## config.mk

```make
export PLATFORM = ihp-sg13g2
export DESIGN_NAME = pc_target_table
export DESIGN_NICKNAME = d
export VERILOG_FILES = /design/src/rtl/pc_target_table.sv
export SDC_FILE = /design/constraint.sdc
export NUM_CORES = 1
export LEC_CHECK = 0
export ABC_AREA = 1
export ABC_CLOCK_PERIOD_IN_PS = 1300
export BUFFER_PORTS_ARGS = -buffer_cell sg13g2_buf_1
export CAP_MARGIN = 20
export CORE_MARGIN = 20
export CORE_UTILIZATION = 45
export DETAILED_ROUTE_END_ITERATION = 12
export PLACE_DENSITY = 0.67
export RECOVER_POWER = 100
export SYNTH_ARGS = -nofsm -noshare
export SYNTH_HDL_FRONTEND = slang
export SYNTH_SLANG_ARGS = --single-unit
```

## constraint.sdc

```tcl
create_clock -name Clk -period 1.3 [get_ports Clk]
set_input_delay 0.13 -clock Clk [delete_from_list [all_inputs] [get_ports Clk]]
set_output_delay 0.13 -clock Clk [all_outputs]
set_load 0.02 [all_outputs]
```

## src/rtl/pc_target_table.sv

```systemverilog
// pc_target_table: reloadable jump-target lookup table with a 1-cycle response.
// Optional feature macro: PC_TGT_RELATIVE_EN adds PC-relative lookups (Rel, CurPC).
module pc_target_table #(
    parameter int ADDR_W = 4,
    parameter int TGT_W  = 10
) (
    input  logic              Clk,
    input  logic              Reset,
    input  logic              LoadStart,
    input  logic              LoadValid,
    input  logic [TGT_W-1:0]  LoadData,
    output logic              LoadReady,
    output logic              LoadDone,
    input  logic              ReqValid,
    input  logic [ADDR_W-1:0] Addr,
    output logic              RspValid,
    output logic [TGT_W-1:0]  Target,
    output logic              Hit
`ifdef PC_TGT_RELATIVE_EN
    ,
    input  logic              Rel,
    input  logic [TGT_W-1:0]  CurPC
`endif
);

    localparam int ENTRIES = 2 ** ADDR_W;

    typedef enum logic [1:0] {
        IDLE,
        LOAD,
        DONE
    } state_t;

    state_t              state;
    logic [ADDR_W-1:0]   ptr;
    logic [ENTRIES-1:0]  valid;
    logic [TGT_W-1:0]    mem [ENTRIES];

    logic                wr_en;
    logic                last;
    logic [TGT_W-1:0]    base;
    logic [TGT_W-1:0]    rsp_tgt;

    assign wr_en = (state == LOAD) && LoadValid && !LoadStart && !Reset;
    assign last  = (ptr == ADDR_W'(ENTRIES - 1));
    assign base  = valid[Addr] ? mem[Addr] : TGT_W'(Addr);

`ifdef PC_TGT_RELATIVE_EN
    assign rsp_tgt = Rel ? (base + CurPC) : base;
`else
    assign rsp_tgt = base;
`endif

    // Load FSM: restart/clear on LoadStart, sequential fill, one-cycle done pulse
    always_ff @(posedge Clk) begin
        if (Reset) begin
            state     <= IDLE;
            ptr       <= '0;
            valid     <= '0;
            LoadReady <= 1'b0;
            LoadDone  <= 1'b0;
        end else begin
            LoadDone <= 1'b0;
            if (LoadStart) begin
                state     <= LOAD;
                ptr       <= '0;
                valid     <= '0;
                LoadReady <= 1'b1;
            end else begin
                unique case (state)
                    LOAD: begin
                        if (LoadValid) begin
                            valid[ptr] <= 1'b1;
                            if (last) begin
                                state     <= DONE;
                                LoadReady <= 1'b0;
                                LoadDone  <= 1'b1;
                            end else begin
                                ptr <= ptr + ADDR_W'(1);
                            end
                        end
                    end
                    DONE: state <= IDLE;
                    default: ;
                endcase
            end
        end
    end

    // Entry storage; validity comes only from the valid bits, so no reset
    always_ff @(posedge Clk) begin
        if (wr_en) begin
            mem[ptr] <= LoadData;
        end
    end

    // Lookup response: reads pre-write contents, holds while idle
    always_ff @(posedge Clk) begin
        if (Reset) begin
            RspValid <= 1'b0;
            Target   <= '0;
            Hit      <= 1'b0;
        end else begin
            RspValid <= ReqValid;
            if (ReqValid) begin
                Target <= rsp_tgt;
                Hit    <= valid[Addr];
            end
        end
    end

endmodule

```

## ihp-sg13g2_excerpts/config.mk

```make
# From ihp-sg13g2/config.mk (excerpt)
# A value set with ?= is a default, which the design's own settings replace.
export DONT_USE_CELLS += \
sg13g2_lgcp_1 \
sg13g2_sighold \
sg13g2_slgcp_1 \
sg13g2_dfrbp_2
export IO_PLACER_V ?= Metal2
export IO_PLACER_H ?= Metal3
export CORE_MARGIN ?= 17.5
export PLACE_DENSITY ?= 0.65
export MIN_ROUTING_LAYER    ?= Metal2
export MAX_ROUTING_LAYER    ?= Metal5
```

## ihp-sg13g2_excerpts/tech.lef

```lef
# From ihp-sg13g2/lef/sg13g2_tech.lef (excerpt)
LAYER Metal2
  TYPE ROUTING ;
  DIRECTION VERTICAL ;
  PITCH 0.48 ;
  WIDTH 0.20 ;
END Metal2
LAYER Metal3
  TYPE ROUTING ;
  DIRECTION HORIZONTAL ;
  PITCH 0.42 ;
  WIDTH 0.20 ;
END Metal3
LAYER Metal4
  TYPE ROUTING ;
  DIRECTION VERTICAL ;
  PITCH 0.48 ;
  WIDTH 0.20 ;
END Metal4
LAYER Metal5
  TYPE ROUTING ;
  DIRECTION HORIZONTAL ;
  PITCH 0.42 ;
  WIDTH 0.20 ;
END Metal5
# From ihp-sg13g2/lef/sg13g2_stdcell.lef (excerpt)
SITE CoreSite
  CLASS CORE ;
  SIZE 0.48 BY 3.78 ;
END CoreSite
```

## ihp-sg13g2_excerpts/setRC.tcl

```tcl
# From ihp-sg13g2/setRC.tcl (excerpt)
# Resistance in kohm and capacitance in pF, per um of wire. Final timing uses extracted values instead.
set_layer_rc -layer Metal2 -resistance 2.53519E-03 -capacitance 1.69121E-04
set_layer_rc -layer Metal3 -resistance 1.54329E-03 -capacitance 1.82832E-04
set_layer_rc -layer Metal4 -resistance 6.31424E-04 -capacitance 1.66454E-04
set_layer_rc -layer Metal5 -resistance 6.84051E-04 -capacitance 8.57431E-05
set_wire_rc -signal -resistance 2.07259E-03 -capacitance 1.73072E-04
set_wire_rc -clock -resistance 2.48603E-03 -capacitance 1.44812E-04
```

## ihp-sg13g2_excerpts/cells.lib

```liberty
/* Excerpt of the cell library that the flow read, with its values unchanged. Cells: for some kinds
   of gate, the type with the most instances after synthesis. Some cells of the worst setup path
   after layout are included. Delay tables are given for some arcs of that path. Everything else is
   left out. */
/* ihp-sg13g2/lib/sg13g2_stdcell_typ_1p20V_25C.lib */
library (sg13g2_stdcell_typ_1p20V_25C) {
  delay_model : table_lookup;
  capacitive_load_unit (1,pf);
  leakage_power_unit : "1pW";
  time_unit : "1ns";
  voltage_unit : "1V";
  input_threshold_pct_fall : 50;
  input_threshold_pct_rise : 50;
  nom_temperature : 25;
  nom_voltage : 1.2;
  output_threshold_pct_fall : 50;
  output_threshold_pct_rise : 50;
  slew_lower_threshold_pct_fall : 20;
  slew_lower_threshold_pct_rise : 20;
  slew_upper_threshold_pct_fall : 80;
  slew_upper_threshold_pct_rise : 80;
  operating_conditions (sg13g2_stdcell_typ_1p20V_25C) {
    process : 1;
    temperature : 25;
    voltage : 1.2;
  }
  lu_table_template (TIMING_DELAY_7x7ds1) {
    variable_1 : input_net_transition;
    variable_2 : total_output_net_capacitance;
  }
  cell (sg13g2_a21oi_1) {
    area : 9.072;
    cell_leakage_power : 114.477;
    pin (Y) {
      direction : "output";
      function : "!((A1*A2)+B1)";
      max_capacitance : 0.3;
    }
    pin (A1) {
      direction : "input";
      capacitance : 0.00301392;
      rise_capacitance : 0.00298592;
      fall_capacitance : 0.00304192;
    }
    pin (A2) {
      direction : "input";
      capacitance : 0.00304949;
      rise_capacitance : 0.00309582;
      fall_capacitance : 0.00300316;
    }
    pin (B1) {
      direction : "input";
      capacitance : 0.00287829;
      rise_capacitance : 0.0029488;
      fall_capacitance : 0.00280779;
    }
  }
  cell (sg13g2_buf_2) {
    area : 9.072;
    pin (X) {
      direction : "output";
      function : "A";
      max_capacitance : 0.6;
      timing () {
        related_pin : "A";
        timing_sense : positive_unate;
        timing_type : combinational;
        cell_fall (TIMING_DELAY_7x7ds1) {
          index_1 ("0.0186, 0.0966, 0.174, 0.3294, 0.6408, 1.263, 2.5074");
          index_2 ("0.001, 0.0468, 0.078, 0.1296, 0.216, 0.36, 0.6");
          values ( \
            "0.0610477, 0.122568, 0.157706, 0.215185, 0.311077, 0.470558, 0.736255", \
            "0.0973287, 0.160149, 0.195372, 0.252816, 0.348678, 0.508213, 0.773823", \
            "0.121182, 0.185907, 0.221283, 0.278717, 0.374545, 0.533945, 0.799671", \
            "0.154834, 0.224317, 0.259635, 0.317004, 0.4127, 0.572011, 0.837483", \
            "0.200369, 0.278554, 0.314848, 0.371552, 0.466412, 0.625818, 0.890958", \
            "0.25536, 0.348347, 0.386094, 0.442896, 0.537948, 0.696205, 0.961124", \
            "0.323575, 0.436744, 0.478766, 0.539276, 0.635419, 0.794093, 1.05872" \
          );
        }
      }
    }
    pin (A) {
      direction : "input";
      capacitance : 0.00261926;
      rise_capacitance : 0.002663;
      fall_capacitance : 0.00257552;
    }
  }
  cell (sg13g2_dfrbpq_1) {
    area : 48.9888;
    cell_leakage_power : 510.516;
    pin (Q) {
      direction : "output";
      function : "IQ";
      max_capacitance : 0.3;
    }
    pin (CLK) {
      direction : "input";
      capacitance : 0.00276968;
      rise_capacitance : 0.00296935;
      fall_capacitance : 0.00253673;
    }
    pin (D) {
      direction : "input";
      capacitance : 0.00141962;
      rise_capacitance : 0.00140953;
      fall_capacitance : 0.00142972;
    }
    pin (RESET_B) {
      direction : "input";
      capacitance : 0.00508666;
      rise_capacitance : 0.00509659;
      fall_capacitance : 0.00507838;
    }
    ff (IQ,IQN) {
      clear : "RESET_B'";
      clocked_on : "CLK";
      next_state : "D";
    }
  }
  cell (sg13g2_inv_1) {
    area : 5.4432;
    cell_leakage_power : 63.0032;
    pin (Y) {
      direction : "output";
      function : "!(A)";
      max_capacitance : 0.3;
    }
    pin (A) {
      direction : "input";
      capacitance : 0.00286745;
      rise_capacitance : 0.0029192;
      fall_capacitance : 0.00281571;
    }
  }
  cell (sg13g2_nand2_1) {
    area : 7.2576;
    cell_leakage_power : 81.2456;
    pin (Y) {
      direction : "output";
      function : "!(A*B)";
      max_capacitance : 0.3;
    }
    pin (A) {
      direction : "input";
      capacitance : 0.00288593;
      rise_capacitance : 0.00292764;
      fall_capacitance : 0.00284422;
    }
    pin (B) {
      direction : "input";
      capacitance : 0.00297812;
      rise_capacitance : 0.00309603;
      fall_capacitance : 0.0028602;
    }
  }
  cell (sg13g2_nand3b_1) {
    area : 12.7008;
    pin (Y) {
      direction : "output";
      function : "!(!A_N*B*C)";
      max_capacitance : 0.3;
      timing () {
        related_pin : "A_N";
        timing_sense : positive_unate;
        timing_type : combinational;
        cell_fall (TIMING_DELAY_7x7ds1) {
          index_1 ("0.0186, 0.0966, 0.174, 0.3294, 0.6408, 1.263, 2.5074");
          index_2 ("0.001, 0.0234, 0.039, 0.0648, 0.108, 0.18, 0.3");
          values ( \
            "0.0761481, 0.214057, 0.307378, 0.461502, 0.71923, 1.14883, 1.86472", \
            "0.107709, 0.245637, 0.339225, 0.493611, 0.751407, 1.18122, 1.89755", \
            "0.127132, 0.265134, 0.35891, 0.513288, 0.772956, 1.2013, 1.91731", \
            "0.155041, 0.292877, 0.386609, 0.541097, 0.799201, 1.22905, 1.94541", \
            "0.192686, 0.330485, 0.424028, 0.578499, 0.836764, 1.26663, 1.98261", \
            "0.239366, 0.381156, 0.473999, 0.627672, 0.88559, 1.31557, 2.03175", \
            "0.293573, 0.447047, 0.540555, 0.693723, 0.950757, 1.38022, 2.09688" \
          );
        }
      }
    }
    pin (A_N) {
      direction : "input";
      capacitance : 0.00222256;
      rise_capacitance : 0.00225252;
      fall_capacitance : 0.00219259;
    }
    pin (B) {
      direction : "input";
      capacitance : 0.00297309;
      rise_capacitance : 0.00307879;
      fall_capacitance : 0.00286738;
    }
    pin (C) {
      direction : "input";
      capacitance : 0.00298984;
      rise_capacitance : 0.00311115;
      fall_capacitance : 0.00286853;
    }
  }
  cell (sg13g2_o21ai_1) {
    area : 9.072;
    cell_leakage_power : 126.64;
    pin (Y) {
      direction : "output";
      function : "!((A1+A2)*B1)";
      max_capacitance : 0.3;
    }
    pin (A1) {
      direction : "input";
      capacitance : 0.00337155;
      rise_capacitance : 0.00346418;
      fall_capacitance : 0.00327892;
    }
    pin (A2) {
      direction : "input";
      capacitance : 0.0033406;
      rise_capacitance : 0.00352754;
      fall_capacitance : 0.00315366;
    }
    pin (B1) {
      direction : "input";
      capacitance : 0.00320963;
      rise_capacitance : 0.00329962;
      fall_capacitance : 0.00311964;
    }
  }
}
```

-- Word-level counts from Yosys, hierarchy flattened
Memory sizes are Yosys's and may differ from the RTL's.
Index checks and enable logic that the tools add are counted.
- logic and storage cells: 59
- output and inout port bits: 14
- flip-flop bits (word level): 36
- bits in writable memories: 160
- bits of input ports: 19
- memories: 1
- multiplexer cells: 16
- order comparisons: 3
- $add $sub $neg: 1
- eq/ne operators: 7
- bitwise logic cells: 4
- reductions and logical operators: 18
- memory list (name ; words ; width ; rd ports ; clocked after Yosys merged registers in ; write ports ; line ; text):
    mem ; 16 ; 10 ; 1 ; 0 ; 1 ; 37 ; logic [TGT_W-1:0] mem [ENTRIES];
- operators with widths (operator ; number):
    $or 16x16->16 ; 1
    $reduce_and 3->1 ; 4
    $lt 4x5->1 const B ; 2
    $mux 1 ; 10
    $mux 10 ; 1
    $reduce_bool 2->1 ; 4
    $ne 3x3->1 const B ; 2
    $add 4x1->4 const B ; 1
    $bmux 1 s4 ; 1
    $demux 1 s4 ; 1
    $eq 4x4->1 const B ; 1
    $ge 4x1->1 const B ; 1
    $logic_and 1x1->1 ; 4
    $mux 2 ; 2
    $ne 2x2->1 const B ; 2
    $pmux 2 s2 ; 1
    $reduce_or 4->1 ; 1
    $not 1->1 ; 3
    $reduce_bool 3->1 ; 1
    $eq 2x1->1 const B ; 1
    $eq 2x2->1 const B ; 1
    $logic_not 1->1 ; 2
    $reduce_and 2->1 ; 1
    $reduce_or 2->1 ; 1

-- Logic depth before layout (Yosys ltp)
- depth after elaboration: 6
- gate-level depth with buffers: 13
- depth with buffers taken out: 12

-- Worst setup path after synthesis
Ideal clock, no wire load.
- path type: input to register
- start point: in Addr[2]
- end point: reg Target[6]
- stages: 10
- arrival time: 915 ps
- setup slack: 259 ps
- cells stage by stage: buf_8 -> buf_8 -> buf_4 -> buf_2 -> a21oi_1 -> o21ai_1 -> nand3_1 -> and3_1 -> o21ai_1 -> a21oi_1
- longest elaborated chain between the ends: 3
- RTL lines (item ; line ; text):
    start, declared ; 15 ; input logic [ADDR_W-1:0] Addr,
    $bmux 1 s4 ; 46 ; assign base = valid[Addr] ? mem[Addr] : TGT_W'(Addr);
    $mux 1 (implied by the code) ; 46 ;
    $mux 10 (*) ; 46 ;
    end signal, assigned ; 106 ; Target <= rsp_tgt;
    end, declared ; 17 ; output logic [TGT_W-1:0] Target,
Mark *: on every way between the ends. The rest lies on a longest branch, timed or not. The select of a mux whose other input is x is not followed.
A chain may end at the register's enable or synchronous reset.

-- Final worst setup path
- start point: reg state[1]
- end point: mem mem[14][2]
- longest elaborated chain between the ends: 6
- RTL lines (item ; line ; text):
    start, declared ; 34 ; state_t state;
    start signal, assigned ; 57 ; state <= IDLE;
    start signal, assigned ; 65 ; state <= LOAD;
    start signal, assigned ; 75 ; state <= DONE;
    $eq 2x1->1 ; 44 ; assign wr_en = (state == LOAD) && LoadValid && !LoadStart && !Reset;
    $logic_and 1x1->1 (3 in a row) ; 44 ;
    $mux 1 ; 92 ; if (wr_en) begin
    $mux 1 (implied by the code) ; 93 ; mem[ptr] <= LoadData;
    end, declared ; 37 ;
Every way passes these cells.

-- Cells and area after synthesis, for the excerpt's cell types
- instances and area (cell ; number ; total area (sq um)):
    o21ai_1 ; 255 ; 2313.4
    nand2_1 ; 230 ; 1669.2
    dfrbpq_1 ; 196 ; 9601.8
    inv_1 ; 99 ; 538.9
    a21oi_1 ; 83 ; 753.0
    buf_2 ; 17 ; 154.2
    nand3b_1 ; 2 ; 25.4
    types not in the excerpt (19) ; 212 ; 2193.6
    total ; 1094 ; 17249.5

-- Cell delays on the worst setup path of the routed design
Loads are pin plus wire capacitance. Wire resistance can move a delay away from a plain table lookup.
- path type: register to register
- launch clock arrival: 0.3776 ns
- arc by arc (cell ; arc ; transitions ; wire delay to the input (ns) ; slew at the input (ns) ; load (pF) ; cell delay (ns) ; output arrival (ns)):
    dfrbpq_1 ; CLK to Q ; rise to fall ; 0.0000 ; 0.0306 ; 0.0064 ; 0.1734 ; 0.5510
    nand3b_1 ; A_N to Y ; fall to fall ; 0.0000 ; 0.0291 ; 0.0104 ; 0.1383 ; 0.6893
    nor2_2 ; B to Y ; fall to rise ; 0.0001 ; 0.1095 ; 0.0100 ; 0.0873 ; 0.7767
    inv_2 ; A to Y ; rise to fall ; 0.0001 ; 0.0709 ; 0.0211 ; 0.0607 ; 0.8376
    nor3_2 ; B to Y ; fall to rise ; 0.0002 ; 0.0468 ; 0.0116 ; 0.1214 ; 0.9592
    buf_8 ; A to X ; rise to rise ; 0.0001 ; 0.1091 ; 0.0355 ; 0.1112 ; 1.0704
    nand2_2 ; A to Y ; rise to fall ; 0.0007 ; 0.0339 ; 0.0045 ; 0.0398 ; 1.1109
    buf_4 ; A to X ; fall to fall ; 0.0000 ; 0.0370 ; 0.0514 ; 0.1051 ; 1.2160
    buf_2 ; A to X ; fall to fall ; 0.0025 ; 0.0533 ; 0.0306 ; 0.1171 ; 1.3356
    nand2_1 ; A to Y ; fall to rise ; 0.0003 ; 0.0592 ; 0.0076 ; 0.0559 ; 1.3918
    o21ai_1 ; B1 to Y ; rise to fall ; 0.0001 ; 0.0466 ; 0.0049 ; 0.0558 ; 1.4477
- arrival time: 1.4478 ns
- data required time: 1.5466 ns
- setup slack: 0.0988 ns

==> flow_metrics.py <==
metrics = {
    "clocking": {
        "cts-root-buf": "buf_8",
        "cts_tree": "done",
        "numCtsBuffers": 49,
        "path_clk_slew_ns": 0.03,
        "clkLatencyLatePin_ns": 0.38,
        "clockBufferDepth": 3,
        "h-tree-depth": 5,
        "cts_sinks": 196,
    },
    "cells_and_area": {
        "final_nets": 1497,
        "antenna_cells": 0,
        "final_cell_mix": "255 x o21ai_1, 231 x nand2_1, 196 x dfrbpq_1, 196 x tiehi, 129 x buf_1",
        "stdcell_area_mm2": 0.0217,
        "stdcell_count": 1480,
        "layout_commonest_cell": "o21ai_1",
        "drive_gt1_frac": 0.111,
        "nFillCells": 2070,
        "syn_to_final_growth_pct": 25.7,
    },
    "sta": {
        "fin_worst_skew_ns": 0.0122,
        "setup_ws_ns": 0.0988,
        "tightest_slew_ns": 0.248,
        "drv_slew": 0,
        "hold_violations": 0,
        "setup_viol": 0,
        "drv_fanout": 1,
        "min_period_over_period": 0.924,
        "slew_headroom": 0.901,
        "min_period_ns": 1.20,
        "fmax_ghz": 0.833,
    },
    "status": {
        "violations": "max-fanout violations",
        "status": "finished, violations left",
    },
    "setup_path": {
        "startpoint": "state[1]",
        "critPathBufInv": 4,
        "path_depth": 10,
        "crit_path_top_delay_cell": "dfrbpq_1",
        "crit_required_ns": 1.55,
        "reg2reg_slack_ns": 0.1,
        "crit_family": "simple AND/OR/NAND/NOR gates",
        "crit_path_end": "mem[14][2]",
        "worst_r2r_endpoint": "mem[14][2]",
        "rr_worst_depth": 10,
        "slowest_delay_ns": 0.17,
        "startpoint_type": "flop",
        "crit_type": "reg2reg",
        "path_cells": "nand3b_1 > nor2_2 > inv_2 > nor3_2 > buf_8 > nand2_2 > buf_4 > buf_2 > nand2_1 > o21ai_1",
        "worstPathArrival_ns": 1.45,
        "worst_setup_path_end_kind": "flop",
        "path_max_fanout": 6,
        "r2r_start": "state[1]",
    },
    "global_route": {
        "grt_max_degree": 17,
        "antenna_found_initial": 0,
        "grt_first_pass_wirelength_um": 55100,
        "grt_pass1_vias": 8329,
        "grt_overflow": 0,
        "track_usage": 0.0859,
    },
    "die": {
        "dieHeight_um": 236,
        "rows": 51,
        "dieArea_mm2": 0.0556,
        "taps": 0,
        "coreArea_mm2": 0.0377,
        "ioPinCount": 33,
        "die_w_um": 236,
        "start_util": 0.458,
    },
    "drt": {
        "routed_wl_um": 35700,
        "drt_iter0_drc": 413,
        "wl_per_cell_um": 24.1,
        "dr.pass1.iters": 4,
        "wl_metal2_um": 18400,
        "drc_errors": 0,
        "via_count": 8166,
        "viasPerCell": 5.52,
        "metal3_length_um": 16000,
        "ant_nets": 0,
        "routed-wl-metal4_um": 1200,
    },
    "synthesis": {
        "synthesis.area_mm2": 0.0172,
        "synthTopCellsByArea": "dfrbpq_1 56%, o21ai_1 13%, nand2_1 9.7%, a21oi_1 4.4%, inv_1 3.1%",
        "syn_inst": 1094,
        "netlist.area_leader.share": 0.557,
        "ys_seq_area_frac": 0.557,
        "synth_top_cell_by_area": "dfrbpq_1",
        "synth_seq_cells": 196,
        "ys_types": 26,
        "avgSynthCellArea_um2": 15.8,
        "yosysWarningCount": 1,
    },
    "power_and_ir_drop": {
        "ir_worst_vdd_mv": 26.0,
        "power_density_mw_per_mm2": 672,
        "p_leak_uw": 1.12,
    },
    "placement": {
        "dp_cells": 1400,
        "dp.final_hpwl_um": 27100,
        "post-place-ws_ns": -0.0454,
        "placed_area_mm2": 0.0198,
        "io_buffers": 32,
        "gp_congestion": 0.460,
    },
    "hold_path": {
        "hp-class": "in2reg",
    },
    "flow_run": {
        "drv_cap": 0,
    },
}
-- cell type report --
type	count	area, um^2	area share
clock buffers	49	1500	0.0694
clock inverters	4	21.8	0.00100
inverters	106	606	0.0280
multi-input cells	705	6080	0.281
flip-flops and latches	196	9600	0.443
tie cells	196	1420	0.0656
repair buffers	224	2440	0.113
-- Yosys cell counts --
cell      count
inv_8         1
mux2_1        8
a21o_1        2
nor3_1        6
nand3_1      50
and3_1        2
nor2_2        5
a221oi_1      1
nor2_1       28
buf_1        36
nand2b_1     12
nor3_2        3
nand3b_1      2
nor2b_1       4
tiehi         1
nand2_2      14
o21ai_1     255
buf_4        27
buf_8         6
dfrbpq_1    196
buf_2        17
inv_4         2
inv_1        99
inv_2         4
nand2_1     230
a21oi_1      83
-- repair_timing --
| item | in CTS | in global routing |
|---|---|---|
| gates resized for setup | 0 | 15 |
| setup endpoints to repair | 0 | 92 |
| hold buffers | 7 | 0 |
| setup buffers | 0 | 20 |
| hold endpoints to repair | 8 | 0 |
-- per-stage QoR --
step	util	total power [uW]	hold WS [ns]	setup TNS [ns]
after CTS	0.568	14600	0.0168	0
after detailed placement	0.525	9070	0.280	-0.228
after global routing	0.576	14900	0.0214	-0.0590
after floorplan	-	8820	0.229	0
after global placement	0.525	9060	0.275	-0.0628
final	0.576	14600	0.0256	0
-- cell families (layout without fill, tap and decap cells) --
kind of cell           Yosys count  in the layout  synth area share
buffers and inverters          192            383            0.0902
flip-flops                     196            196             0.557
multiplexers                     8              8           0.00841
AND/OR/NAND/NOR                356            356             0.164
other                            1            196          0.000421
AO/OA/AOI/OAI                  341            341             0.180
-- report_power, final --
group	total [uW]	internal (uW)	switching [uW]
registers	8330	8290	42.0
clock network	5540	3660	1870
logic	694	250	444
total	14600	12200	2360
-- worst min-delay path: cells and delay by family --
family / cells / cell delay [ns]
AOI/OAI and AO/OA: 1 / 0.08
buffers and inverters: 2 / 0.15
-- sequential cells by signal, indices dropped and copies added, names as in the netlist --
| signal | cells |
|---|---|
| valid | 16 |
| mem | 160 |
| ptr | 4 |
| Hit | 1 |
| Target | 10 |
| LoadReady | 1 |
| state | 2 |
| LoadDone | 1 |
| RspValid | 1 |
-- layer usage --
layer / track usage / share of wire / vias to the layer above
Metal3: 0.140 / 0.45 / 155
Metal2: 0.210 / 0.52 / 3700
Metal1: - / - / 4307
Metal5: 0 / 0.00064 / -
Metal4: 0.00150 / 0.034 / 4
-- how the worst min path moves through the flow --
stage | end | cells after the start | slack, ns | start
3_5_place_dp | mem[10][6] | 2 | 0.28 | mem[10][6]
5_1_grt | mem[7][7] | 3 | 0.02 | LoadData[7]
6_report | mem[1][9] | 3 | 0.03 | LoadData[9]
3_3_place_gp | mem[8][1] | 2 | 0.28 | mem[8][1]
4_1_cts | mem[7][7] | 3 | 0.02 | LoadData[7]
2_1_floorplan | mem[15][0] | 2 | 0.23 | LoadData[0]
Note: power is estimated with default switching activity, not from simulation.
